[src/rtl/pio_input_conditioner_if.sv]
// pio_input_conditioner_if: board-pin side and PIO side signals of the input conditioner
// Signals:
//   key_raw, sw_raw     raw asynchronous pushbutton / slide-switch pins
//   edge_clear          per-button level-sensitive clear of the sticky capture
//   button/dipsw export debounced levels for the soc_system PIOs (1 = pressed)
//   btn_press_pulse, btn_release_pulse, sw_change_pulse  one-cycle event pulses
//   btn_edge_capture    sticky per-button press flags
// master drives the raw pins and clears; slave is the conditioner itself.
interface pio_input_conditioner_if #(
    parameter int N_BTN = 4,
    parameter int N_SW  = 10
);
    logic [N_BTN-1:0] key_raw;
    logic [N_SW-1:0]  sw_raw;
    logic [N_BTN-1:0] edge_clear;
    logic [N_BTN-1:0] button_pio_external_connection_export;
    logic [N_SW-1:0]  dipsw_pio_external_connection_export;
    logic [N_BTN-1:0] btn_press_pulse;
    logic [N_BTN-1:0] btn_release_pulse;
    logic [N_SW-1:0]  sw_change_pulse;
    logic [N_BTN-1:0] btn_edge_capture;

    modport master (
        output key_raw, sw_raw, edge_clear,
        input  button_pio_external_connection_export, dipsw_pio_external_connection_export,
        input  btn_press_pulse, btn_release_pulse, sw_change_pulse, btn_edge_capture
    );

    modport slave (
        input  key_raw, sw_raw, edge_clear,
        output button_pio_external_connection_export, dipsw_pio_external_connection_export,
        output btn_press_pulse, btn_release_pulse, sw_change_pulse, btn_edge_capture
    );
endinterface

[src/rtl/pio_input_conditioner.sv]
// pio_input_conditioner: synchronize and debounce board buttons/switches for the soc_system PIOs
// Ports:
//   clk_clk      fabric clock
//   reset_reset  asynchronous active-high reset
//   pio          slave side of pio_input_conditioner_if (raw pins in, clean levels/pulses/capture out)
module pio_input_conditioner #(
    parameter int N_BTN           = 4,
    parameter int N_SW            = 10,
    parameter int DEBOUNCE_CYCLES = 1000000,
    parameter int CNT_W           = 20,
    parameter int BTN_ACTIVE_LOW  = 1
) (
    input logic                  clk_clk,
    input logic                  reset_reset,
    pio_input_conditioner_if.slave pio
);
    localparam int N = N_BTN + N_SW;
    // Inactive raw level per bit; also the mask that normalizes buttons to 1 = pressed.
    localparam logic [N-1:0] INACT = {{N_SW{1'b0}}, {N_BTN{BTN_ACTIVE_LOW != 0}}};

    typedef enum logic {STABLE, COUNTING} state_t;

    logic [N-1:0]     sync1_q, sync2_q, s;
    logic [N-1:0]     stable_q, stable_d, change;
    state_t           state_q [N];
    state_t           state_d [N];
    logic [CNT_W-1:0] cnt_q [N];
    logic [CNT_W-1:0] cnt_d [N];
    logic [N_BTN-1:0] press_q, release_q, cap_q, cap_d;
    logic [N_SW-1:0]  swchg_q;

    assign s = sync2_q ^ INACT;

    always_comb begin
        stable_d = stable_q;
        for (int i = 0; i < N; i++) begin
            state_d[i] = state_q[i];
            cnt_d[i]   = cnt_q[i];
            if (state_q[i] == STABLE) begin
                if (s[i] != stable_q[i]) begin
                    state_d[i] = COUNTING;
                    cnt_d[i]   = CNT_W'(1);
                end
            end else if (s[i] == stable_q[i]) begin
                state_d[i] = STABLE;
                cnt_d[i]   = '0;
            end else if (cnt_q[i] == CNT_W'(DEBOUNCE_CYCLES - 1)) begin
                stable_d[i] = s[i];
                state_d[i]  = STABLE;
                cnt_d[i]    = '0;
            end else begin
                cnt_d[i] = cnt_q[i] + CNT_W'(1);
            end
        end
    end

    // Pulses are registered alongside the stable value, so they coincide with the level change.
    assign change = stable_d ^ stable_q;
    // A press pulse already registered sets the flag even when clear is high.
    assign cap_d  = (cap_q & ~pio.edge_clear) | press_q;

    always_ff @(posedge clk_clk or posedge reset_reset) begin
        if (reset_reset) begin
            sync1_q   <= INACT;
            sync2_q   <= INACT;
            stable_q  <= '0;
            press_q   <= '0;
            release_q <= '0;
            swchg_q   <= '0;
            cap_q     <= '0;
            for (int i = 0; i < N; i++) begin
                state_q[i] <= STABLE;
                cnt_q[i]   <= '0;
            end
        end else begin
            sync1_q   <= {pio.sw_raw, pio.key_raw};
            sync2_q   <= sync1_q;
            stable_q  <= stable_d;
            press_q   <= change[N_BTN-1:0] & stable_d[N_BTN-1:0];
            release_q <= change[N_BTN-1:0] & ~stable_d[N_BTN-1:0];
            swchg_q   <= change[N-1:N_BTN];
            cap_q     <= cap_d;
            for (int i = 0; i < N; i++) begin
                state_q[i] <= state_d[i];
                cnt_q[i]   <= cnt_d[i];
            end
        end
    end

    assign pio.button_pio_external_connection_export = stable_q[N_BTN-1:0];
    assign pio.dipsw_pio_external_connection_export  = stable_q[N-1:N_BTN];
    assign pio.btn_press_pulse                       = press_q;
    assign pio.btn_release_pulse                     = release_q;
    assign pio.sw_change_pulse                       = swchg_q;
    assign pio.btn_edge_capture                      = cap_q;
endmodule

[src/flat_wrapper.sv]
// flat-port wrapper written by rule: the top's interface ports become plain ports
module pio_input_conditioner_flat 
#(
    parameter int N_BTN           = 4,
    parameter int N_SW            = 10,
    parameter int DEBOUNCE_CYCLES = 1000000,
    parameter int CNT_W           = 20,
    parameter int BTN_ACTIVE_LOW  = 1
)
  (clk_clk, reset_reset, pio_key_raw, pio_sw_raw, pio_edge_clear, pio_button_pio_external_connection_export, pio_dipsw_pio_external_connection_export, pio_btn_press_pulse, pio_btn_release_pulse, pio_sw_change_pulse, pio_btn_edge_capture);
  pio_input_conditioner_if #(.N_BTN(N_BTN), .N_SW(N_SW)) pio_i ();
  input logic clk_clk;
  input logic reset_reset;
  input wire logic [$bits(pio_i.key_raw)-1:0] pio_key_raw;
  input wire logic [$bits(pio_i.sw_raw)-1:0] pio_sw_raw;
  input wire logic [$bits(pio_i.edge_clear)-1:0] pio_edge_clear;
  output wire logic [$bits(pio_i.button_pio_external_connection_export)-1:0] pio_button_pio_external_connection_export;
  output wire logic [$bits(pio_i.dipsw_pio_external_connection_export)-1:0] pio_dipsw_pio_external_connection_export;
  output wire logic [$bits(pio_i.btn_press_pulse)-1:0] pio_btn_press_pulse;
  output wire logic [$bits(pio_i.btn_release_pulse)-1:0] pio_btn_release_pulse;
  output wire logic [$bits(pio_i.sw_change_pulse)-1:0] pio_sw_change_pulse;
  output wire logic [$bits(pio_i.btn_edge_capture)-1:0] pio_btn_edge_capture;
  assign pio_i.key_raw = pio_key_raw;
  assign pio_i.sw_raw = pio_sw_raw;
  assign pio_i.edge_clear = pio_edge_clear;
  assign pio_button_pio_external_connection_export = pio_i.button_pio_external_connection_export;
  assign pio_dipsw_pio_external_connection_export = pio_i.dipsw_pio_external_connection_export;
  assign pio_btn_press_pulse = pio_i.btn_press_pulse;
  assign pio_btn_release_pulse = pio_i.btn_release_pulse;
  assign pio_sw_change_pulse = pio_i.sw_change_pulse;
  assign pio_btn_edge_capture = pio_i.btn_edge_capture;
  pio_input_conditioner #(.N_BTN(N_BTN), .N_SW(N_SW), .DEBOUNCE_CYCLES(DEBOUNCE_CYCLES), .CNT_W(CNT_W), .BTN_ACTIVE_LOW(BTN_ACTIVE_LOW)) u_core (.clk_clk(clk_clk), .reset_reset(reset_reset), .pio(pio_i));
endmodule
[config.mk]
export PLATFORM = asap7
export DESIGN_NAME = pio_input_conditioner_flat
export DESIGN_NICKNAME = d
export VERILOG_FILES = /design/src/rtl/pio_input_conditioner_if.sv /design/src/rtl/pio_input_conditioner.sv /design/src/flat_wrapper.sv
export SDC_FILE = /design/constraint.sdc
export NUM_CORES = 1
export LEC_CHECK = 0
export BUFFER_PORTS_ARGS = -buffer_cell BUFx2_ASAP7_75t_R
export CAP_MARGIN = 20
export CORE_MARGIN = 2
export CORE_UTILIZATION = 45
export CORNER = TC
export DETAILED_ROUTE_END_ITERATION = 10
export GPL_ROUTABILITY_DRIVEN = 1
export HOLD_SLACK_MARGIN = 12.0
export PLACE_DENSITY = 0.64
export SYNTH_ARGS = -nofsm -noshare
export SYNTH_HDL_FRONTEND = slang
export SYNTH_SLANG_ARGS = --single-unit
[constraint.sdc]
# times in ps, capacitances in fF
create_clock -name clk_clk -period 1480 [get_ports clk_clk]
set_clock_uncertainty 10 [all_clocks]
set_input_delay 222 -clock clk_clk [delete_from_list [all_inputs] [get_ports clk_clk]]
set_output_delay 222 -clock clk_clk [all_outputs]
set_load 2 [all_outputs]
---- Word-level counts from Yosys, hierarchy flattened ----
Cells that the tools add are included.
word-level totals
  output and inout bits ................... 36
  word-level logic and storage cells ...... 267
  register bits ........................... 358
operators by class
  bitwise logic cells ..................... 8
  reduce and logical (&&, ||, !) cells .... 14
  $add $sub $neg .......................... 14
  muxes and demuxes ....................... 154
  equal/unequal tests ..................... 42
operators by type and width
  kind                                                              number
  20-bit 2-to-1 mux                                                 56
  20-bit by 1-bit adder with 20-bit output (second input constant)  14
  20-bit equality test (second input constant)                      14
  1-bit 2-to-1 mux                                                  98
  2-bit nonzero test                                                14
  1-bit equality test                                               14
  1-bit != test                                                     14
  14-bit XOR                                                        1
  4-bit bitwise AND                                                 3
  4-bit NOT                                                         3
  4-bit bitwise OR                                                  1

---- Depth between registers and ports, before layout ----
Gate-level depths: netlist of run 1.
  depth after elaboration ................. 6
  depth in mapped cells ................... 9
  mapped depth without buffers ............ 6

---- Least setup slack after synthesis of run 1 ----
No wires, ideal clock.
  path type ............................... reg2reg
  from .................................... register u_core.cnt_q[61] in the netlist's numbering
  to ...................................... register u_core.cnt_q[79] in the netlist's numbering
  clock period less this slack ............ 380.3 ps
  arrival ................................. 342.3 ps
  stages on the path, launching flop included .. 8
  required time ........................... 1442.0 ps
  buffers on the path ..................... 1
  path slack .............................. 1099.7 ps
  setup time .............................. 28.0 ps
  cell sequence ........................... DFFASRHQNx1 -> OR5x1 -> BUFx3 -> OR4x1 -> OR3x1 -> OR4x1 -> OR4x1 -> OAI21x1
on the way
  word-level cells in the longest chain between the ends .. 4
  elaborated cells between the ends (all ways) .. 5
  those cells by class .................... add/sub: 1; eq/ne: 1; mux: 3
RTL lines
  item                                                                                     line                                                      source
  start: declaration                                                                       pio_input_conditioner.sv:27                               logic [CNT_W-1:0] cnt_q [N];
  start signal: indexed assignment                                                         pio_input_conditioner.sv:85                               cnt_q[i] <= cnt_d[i];
  20-bit by 1-bit adder with 20-bit output / 20-bit equality test (equally long branches)  pio_input_conditioner.sv:52, pio_input_conditioner.sv:47
  20-bit 2-to-1 mux *                                                                      pio_input_conditioner.sv:47                               end else if (cnt_q[i] == CNT_W'(DEBOUNCE_CYCLES - 1)) begin
  20-bit 2-to-1 mux *                                                                      pio_input_conditioner.sv:44                               end else if (s[i] == stable_q[i]) begin
  20-bit 2-to-1 mux *                                                                      pio_input_conditioner.sv:39                               if (state_q[i] == STABLE) begin
Mark *: on every way between the ends. The rest lies on a longest branch, timed or not.
A chain may end at the register's enable or synchronous reset.

---- Worst setup path in the final report of run 1 ----
  from .................................... register u_core.stable_q[3]
  to ...................................... output port pio_button_pio_external_connection_export[3]
RTL lines
  item                      line                         source
  start: declaration        pio_input_conditioner.sv:24  logic [N-1:0] stable_q, stable_d, change;
  start signal: assignment  pio_input_conditioner.sv:78  stable_q <= stable_d;
  end: declaration          flat_wrapper.sv:17           output wire logic [$bits(pio_i.button_pio_external_connection_export)-1:0] pio_button_pio_external_connection_ ...
No word-level cell between the ends.

==> results.sh, run 1 <==
export IMPL_status="completed"
export IMPL_cts_tree="done"
export IMPL_relSlewSlack_pct=8.57
export IMPL_core_area_sq_um=621
export IMPL_finalSetupTns_ps=0
export IMPL_cts_resized=0
export IMPL_cts_made_buffers=21
export IMPL_min_path_type="reg -> reg"
export IMPL_initial_core_util_pct=45.5
export IMPL_die_w_um=29.1
export IMPL_clk_pin_slew_ps=19
export IMPL_endpoint_kind="primary output"
export IMPL_gp_congestion=0.551
export IMPL_hold_buffers=0
export IMPL_min_period_ps=449
export IMPL_regArea_sq_um=136
export IMPL_syn_to_final_growth_pct=9.81
export IMPL_n_antenna_cell=0
export IMPL_tightest_slew_ps=293
export IMPL_avgViaCountPerCell=7.40
export IMPL_setup_viol=0
export IMPL_maxSlewViolCount=0
export IMPL_critPathKind="reg -> out"
export IMPL_finalCritPeriodShare_pct=30.4
export IMPL_drt_initial_drc_count=457
export IMPL_routed_wl_mm=4.70
export IMPL_vias=18900
export IMPL_dr_pass1_iters=4
export IMPL_cp_start_kind="flop"
export IMPL_ys_ff_latch=358
export IMPL_final_cell_mix="DFFASRHQNx1, TIEHIx1, INVx1"
export IMPL_critical_path_max_fanout=6
export IMPL_clk_latency_ps=98
export IMPL_finalHoldViolCount=0
export IMPL_portBuffers=55
export IMPL_yosysSeqAreaShare_pct=48.0
export IMPL_grt_overflow_total=0
export IMPL_drive_gt1_share_pct=16.9
export IMPL_ir_drop_mv=0.798
export IMPL_root_buffer="BUFx8"
export IMPL_layout_nets=2372
export IMPL_rsz0062_at_grt="no"
export IMPL_worstPathArrival_ps=217
export IMPL_netlist_area_leader_share_pct=48.0
export IMPL_fmax_mhz=2230
export IMPL_dp_final_hpwl_mm=3.20
export IMPL_synthTopCellsByArea="DFFASRHQNx1, AO21x1, OAI21x1"
export IMPL_synth_top_area_cell="DFFASRHQNx1"
export IMPL_cts_max_path_buffers=3
export IMPL_nFillCells=3171
export IMPL_syn_area_sq_um=283
export IMPL_synth_avg_cell_area_sq_um=0.142
export IMPL_total_power_uw=459
export IMPL_grt_pass1_wl_mm=7.96
export IMPL_worstPathRequired_ps=1248
export IMPL_drc=0
export IMPL_p_per_area_nw_per_um2=1480
export IMPL_grt_usage_pct=6.62
export IMPL_cts_sinks=358
export IMPL_fp_dieArea_sq_um=845
export IMPL_synthCells=1993
export IMPL_cts_setup_buffers=0
export IMPL_ys_warn_count=1
export IMPL_multi_input_area_sq_um=129
export IMPL_htreeDepth=1
export IMPL_cap_violations=0
export IMPL_num_io_pins=56
export IMPL_grt_pass1_vias=17600
export IMPL_utilization_pct=50.0
export IMPL_num_rows=92
export IMPL_synth_distinct_cells=33
export IMPL_grt_max_degree=128
export IMPL_die_y_um=29.1
export IMPL_p_leak_uw=0.213
export IMPL_postRouteAntennaNets=0
export IMPL_routedWlPerCell_um=1.84
-- routing by layer --
metal | vias to the layer above | global-route usage [%] | wire, um | part of all wire (%)
M1 | 7290 | - | - | -
M2 | 10800 | 15.6 | 1850 | 39
M3 | 699 | 14.2 | 2430 | 52
M4 | 70 | 1.42 | 331 | 7.0
M5 | 0 | 0.891 | 90 | 1.9
M6 | 0 | 0 | 0 | 0
M7 | - | 0 | 0 | 0
-- worst paths after layout --
kind	start	endpoint	slack, ps	depth (start not counted)
max reg2reg	u_core.cnt_q[60]$_DFFE_PP0P_	u_core.cnt_q[79]$_DFFE_PP0P_	1067	6
max in group asynchronous	reset_reset	u_core.sync2_q[2]$_DFF_PP1_	1032	4
max	u_core.stable_q[3]$_DFF_PP0_	pio_button_pio_external_connection_export[3]	1031	2
min in group asynchronous	reset_reset	u_core.sync2_q[10]$_DFF_PP0_	137	2
min reg2reg	u_core.sync1_q[12]$_DFF_PP0_	u_core.sync2_q[12]$_DFF_PP0_	30	1
min	u_core.sync1_q[12]$_DFF_PP0_	u_core.sync2_q[12]$_DFF_PP0_	30	1
-- where the power goes --
| group | internal, uW | switching [uW] |
|---|---|---|
| clock network | 104 | 104 |
| registers | 181 | 12.4 |
| logic | 22.5 | 34.2 |
-- metrics by stage --
step / worst slack, ps / hold WS [ps] / cell area [sq um] / cells
after floorplan: 561 / 36.6 / 298 / 2350
after global placement: 937 / 36.8 / 302 / 2513
after detailed placement: 933 / 37.1 / 302 / 2513
after CTS: 1028 / 27.8 / 311 / 2550
after global routing: 1019 / 31.5 / 311 / 2550
final: 1031 / 29.7 / 311 / 2550
-- flip-flops by register name (all words and copies together), names as in the netlist --
signal,flops
u_core.cnt_q,280
u_core.stable_q,14
u_core.state_q,14
u_core.sync1_q,14
u_core.sync2_q,14
u_core.pio.sw_change_pulse,10
u_core.pio.btn_edge_capture,4
u_core.pio.btn_press_pulse,4
u_core.pio.btn_release_pulse,4
-- cell families after synthesis --
kind of cell	share of synthesized area (%)
XOR/XNOR	2.21
AO/OA/AOI/OAI	20.9
buffers and inverters	6.28
flip-flops	48.0
AND/OR/NAND/NOR	22.6
other	0.0155
-- synthesized netlist by cell type --
master       count
AND4x1          38
AO21x1         220
NAND2x1         69
AOI211x1         8
AOI22x1          4
OR5x1           47
OR3x1          125
AND3x1          82
AO31x2           2
DFFASRHQNx1    358
OAI21x1        127
AND5x1           7
OA31x2           6
NOR2x1          91
TIEHIx1          1
OR2x2           84
OR4x1           75
INVx1          271
OA21x2         110
AO221x1          2
NOR3x1           9
NAND3x1          3
AOI21x1         21
BUFx3            5
OAI22x1          7
OA211x2          6
AND2x2          55
BUFx2           75
XNOR2x2         24
AO32x1          42
XOR2x2          15
AO22x1           3
AO211x2          1
-- worst max-delay path, stage by stage (launching register included) --
cell and delay (ps):
DFFASRHQNx1 81, INVx1 17, BUFx2 24
-- layout make-up --
cell class / count / area share (%)
Sequential cell: 358 / 43.7
Clock buffer: 26 / 2.27
Multi-Input combinational cell: 1283 / 41.6
Timing Repair Buffer: 59 / 1.42
Tap cell: 184 / 1.73
Clock inverter: 11 / 0.347
Tie cell: 358 / 5.04
Inverter: 271 / 3.85
No activity file was read; power rests on OpenSTA's default activity.
==> run 2: changes to the inputs <==
==> constraint.sdc (replaced) <==
# times in ps, capacitances in fF
create_clock -name clk_clk -period 400 [get_ports clk_clk]
set_clock_uncertainty 10 [all_clocks]
set_input_delay 60 -clock clk_clk [delete_from_list [all_inputs] [get_ports clk_clk]]
set_output_delay 60 -clock clk_clk [all_outputs]
set_load 2 [all_outputs]
==> results.sh, run 2 (synthesis results as in run 1) <==
export IMPL_worstPathArrival_ps=454
export IMPL_die_w_um=29.1
export IMPL_grt_max_degree=145
export IMPL_path_common_cell="OR4x1"
export IMPL_critical_path_max_fanout=8
export IMPL_num_io_pins=56
export IMPL_path_cells="OR5x1, OR4x1, OR3x1, OR4x1, OR4x1, OAI21x1"
export IMPL_cts_max_path_buffers=3
export IMPL_grt_overflow_total=0
export IMPL_root_buffer="BUFx8"
export IMPL_drc=0
export IMPL_dp_final_hpwl_mm=3.35
export IMPL_cts_sinks=358
export IMPL_gp_congestion=0.555
export IMPL_p_per_area_nw_per_um2=5470
export IMPL_regToRegSetupSlack_ps=10
export IMPL_largest_register="u_core.cnt_q"
export IMPL_layout_nets=2495
export IMPL_critical_path_top_delay_family="simple AND/OR/NAND/NOR gates"
export IMPL_cap_violations=0
export IMPL_rsz0062_at_grt="no"
export IMPL_endpoint_kind="flop"
export IMPL_n_antenna_cell=0
export IMPL_p_sw_share_pct=31.8
export IMPL_grt_pass1_vias=17900
export IMPL_worst_slack_ps=10.4
export IMPL_relSlewSlack_pct=36.9
export IMPL_status="completed"
export IMPL_p_int_uw=1200
export IMPL_crit_path_start="u_core.cnt_q[60]$_DFFE_PP0P_"
export IMPL_routedWlPerCell_um=1.83
export IMPL_min_period_ps=390
export IMPL_critPathKind="reg -> reg"
export IMPL_grt_pass1_wl_mm=8.20
export IMPL_p_leak_uw=0.227
export IMPL_syn_to_final_growth_pct=13.7
export IMPL_clk_latency_ps=96
export IMPL_fp_dieArea_sq_um=845
export IMPL_whs_ps=20.8
export IMPL_nFillCells=3159
export IMPL_tightest_slew_ps=202
export IMPL_cts_tree="done"
export IMPL_placed_area_sq_um=307
export IMPL_finalCritPeriodShare_pct=97.4
export IMPL_pwr_share_comb_pct=14.1
export IMPL_grt_usage_pct=6.87
export IMPL_critPathSlowestCell="DFFASRHQNx1"
export IMPL_largest_reg_flops=280
export IMPL_num_rows=92
export IMPL_r2r_end="u_core.cnt_q[79]$_DFFE_PP0P_"
export IMPL_routed_wl_mm=4.89
export IMPL_endpoint="u_core.cnt_q[79]$_DFFE_PP0P_"
export IMPL_die_y_um=29.1
export IMPL_dr_pass1_iters=4
export IMPL_cts_setup_buffers=0
export IMPL_crit_path_max_incr_delay_ps=85
export IMPL_clk_pin_slew_ps=19
export IMPL_finalSetupTns_ps=0
export IMPL_portBuffers=55
export IMPL_ir_drop_mv=3.83
export IMPL_fmax_mhz=2570
export IMPL_total_power_uw=1760
export IMPL_htreeDepth=1
export IMPL_pre_cts_ws_ps=7.17
export IMPL_vias=19500
export IMPL_min_path_type="in -> reg"
export IMPL_worstPathRequired_ps=464
export IMPL_pwr_share_clk_pct=45.7
export IMPL_setup_viol=0
export IMPL_avgViaCountPerCell=7.29
export IMPL_cts_made_buffers=22
export IMPL_initial_core_util_pct=45.5
export IMPL_cp_start_kind="flop"
export IMPL_reg2regPathDepth=6
export IMPL_postRouteAntennaNets=0
export IMPL_drt_initial_drc_count=494
export IMPL_finalHoldViolCount=0
export IMPL_core_area_sq_um=621
export IMPL_maxSlewViolCount=0
export IMPL_drive_gt1_share_pct=21.0
export IMPL_path_depth=6
export IMPL_r2r_start="u_core.cnt_q[60]$_DFFE_PP0P_"
export IMPL_fin_area_sq_um=322
export IMPL_worst_path_buf_inv=0
export IMPL_pwr_share_seq_pct=40.2
export IMPL_p_switching_uw=559
export IMPL_final_cell_mix="DFFASRHQNx1, TIEHIx1, INVx1"
[run 2: metrics by stage]
stage,util [%],instances
floorplan,-,2350
global placement,49.4,2559
detailed placement,49.4,2559
CTS,51.7,2670
global route,51.8,2672
finish,51.8,2672
[run 2: routing by layer]
metal	share of wire [%]	GRT usage [%]	vias up	routed length, um
M3	50	14.3	798	2460
M6	0	0	0	0
M2	41	16.8	11100	1980
M4	7.0	1.29	78	340
M7	0	0.0133	-	0
M5	2.2	1.06	0	106
M1	-	-	7535	-
[run 2: how the worst min path moves through the flow]
stage	startpoint	slack [ps]	depth (start not counted)	to
floorplan	u_core.sync1_q[0]$_DFF_PP1_	37	1	u_core.sync2_q[0]$_DFF_PP1_
global placement	u_core.sync1_q[8]$_DFF_PP0_	37	1	u_core.sync2_q[8]$_DFF_PP0_
detailed placement	u_core.sync1_q[3]$_DFF_PP1_	37	1	u_core.sync2_q[3]$_DFF_PP1_
CTS	pio_sw_raw[5]	14	5	u_core.sync1_q[9]$_DFF_PP0_
global route	pio_sw_raw[5]	14	5	u_core.sync1_q[9]$_DFF_PP0_
finish	pio_key_raw[2]	21	5	u_core.sync1_q[2]$_DFF_PP1_
[run 2: final cells by class]
type	count	area (sq um)	area share, %
timing repair buffer	181	14.5	4.50
inverter	271	12.0	3.73
clock buffer	31	7.98	2.48
sequential	358	136	42.2
multi-input combinational	1283	129	40.2
clock inverter	6	1.04	0.322
tie	358	15.7	4.87
tap	184	5.37	1.67
[run 2: power by group through the flow]
stage	Clock (uW)	Combinational, uW	Sequential (uW)
after floorplan	0	201	722
after global routing	853	263	708
after CTS	820	246	707
after detailed placement	0	234	722
after global placement	0	231	721
final	803	248	707
[run 2: worst register-to-register path: cells and delay by family (launching register included)]
| family | cells | stage delay (ps) |
|---|---|---|
| and+or+nand+nor | 5 | 266 |
| DFF | 1 | 85 |
| AOI/OAI and AO/OA | 1 | 10 |
[run 2: repair_timing]
action,4_1_cts,5_1_grt
resized for setup,0,1
hold buffers,74,1
setup endpoints to repair,0,6
endpoints found under the hold margin,147,13
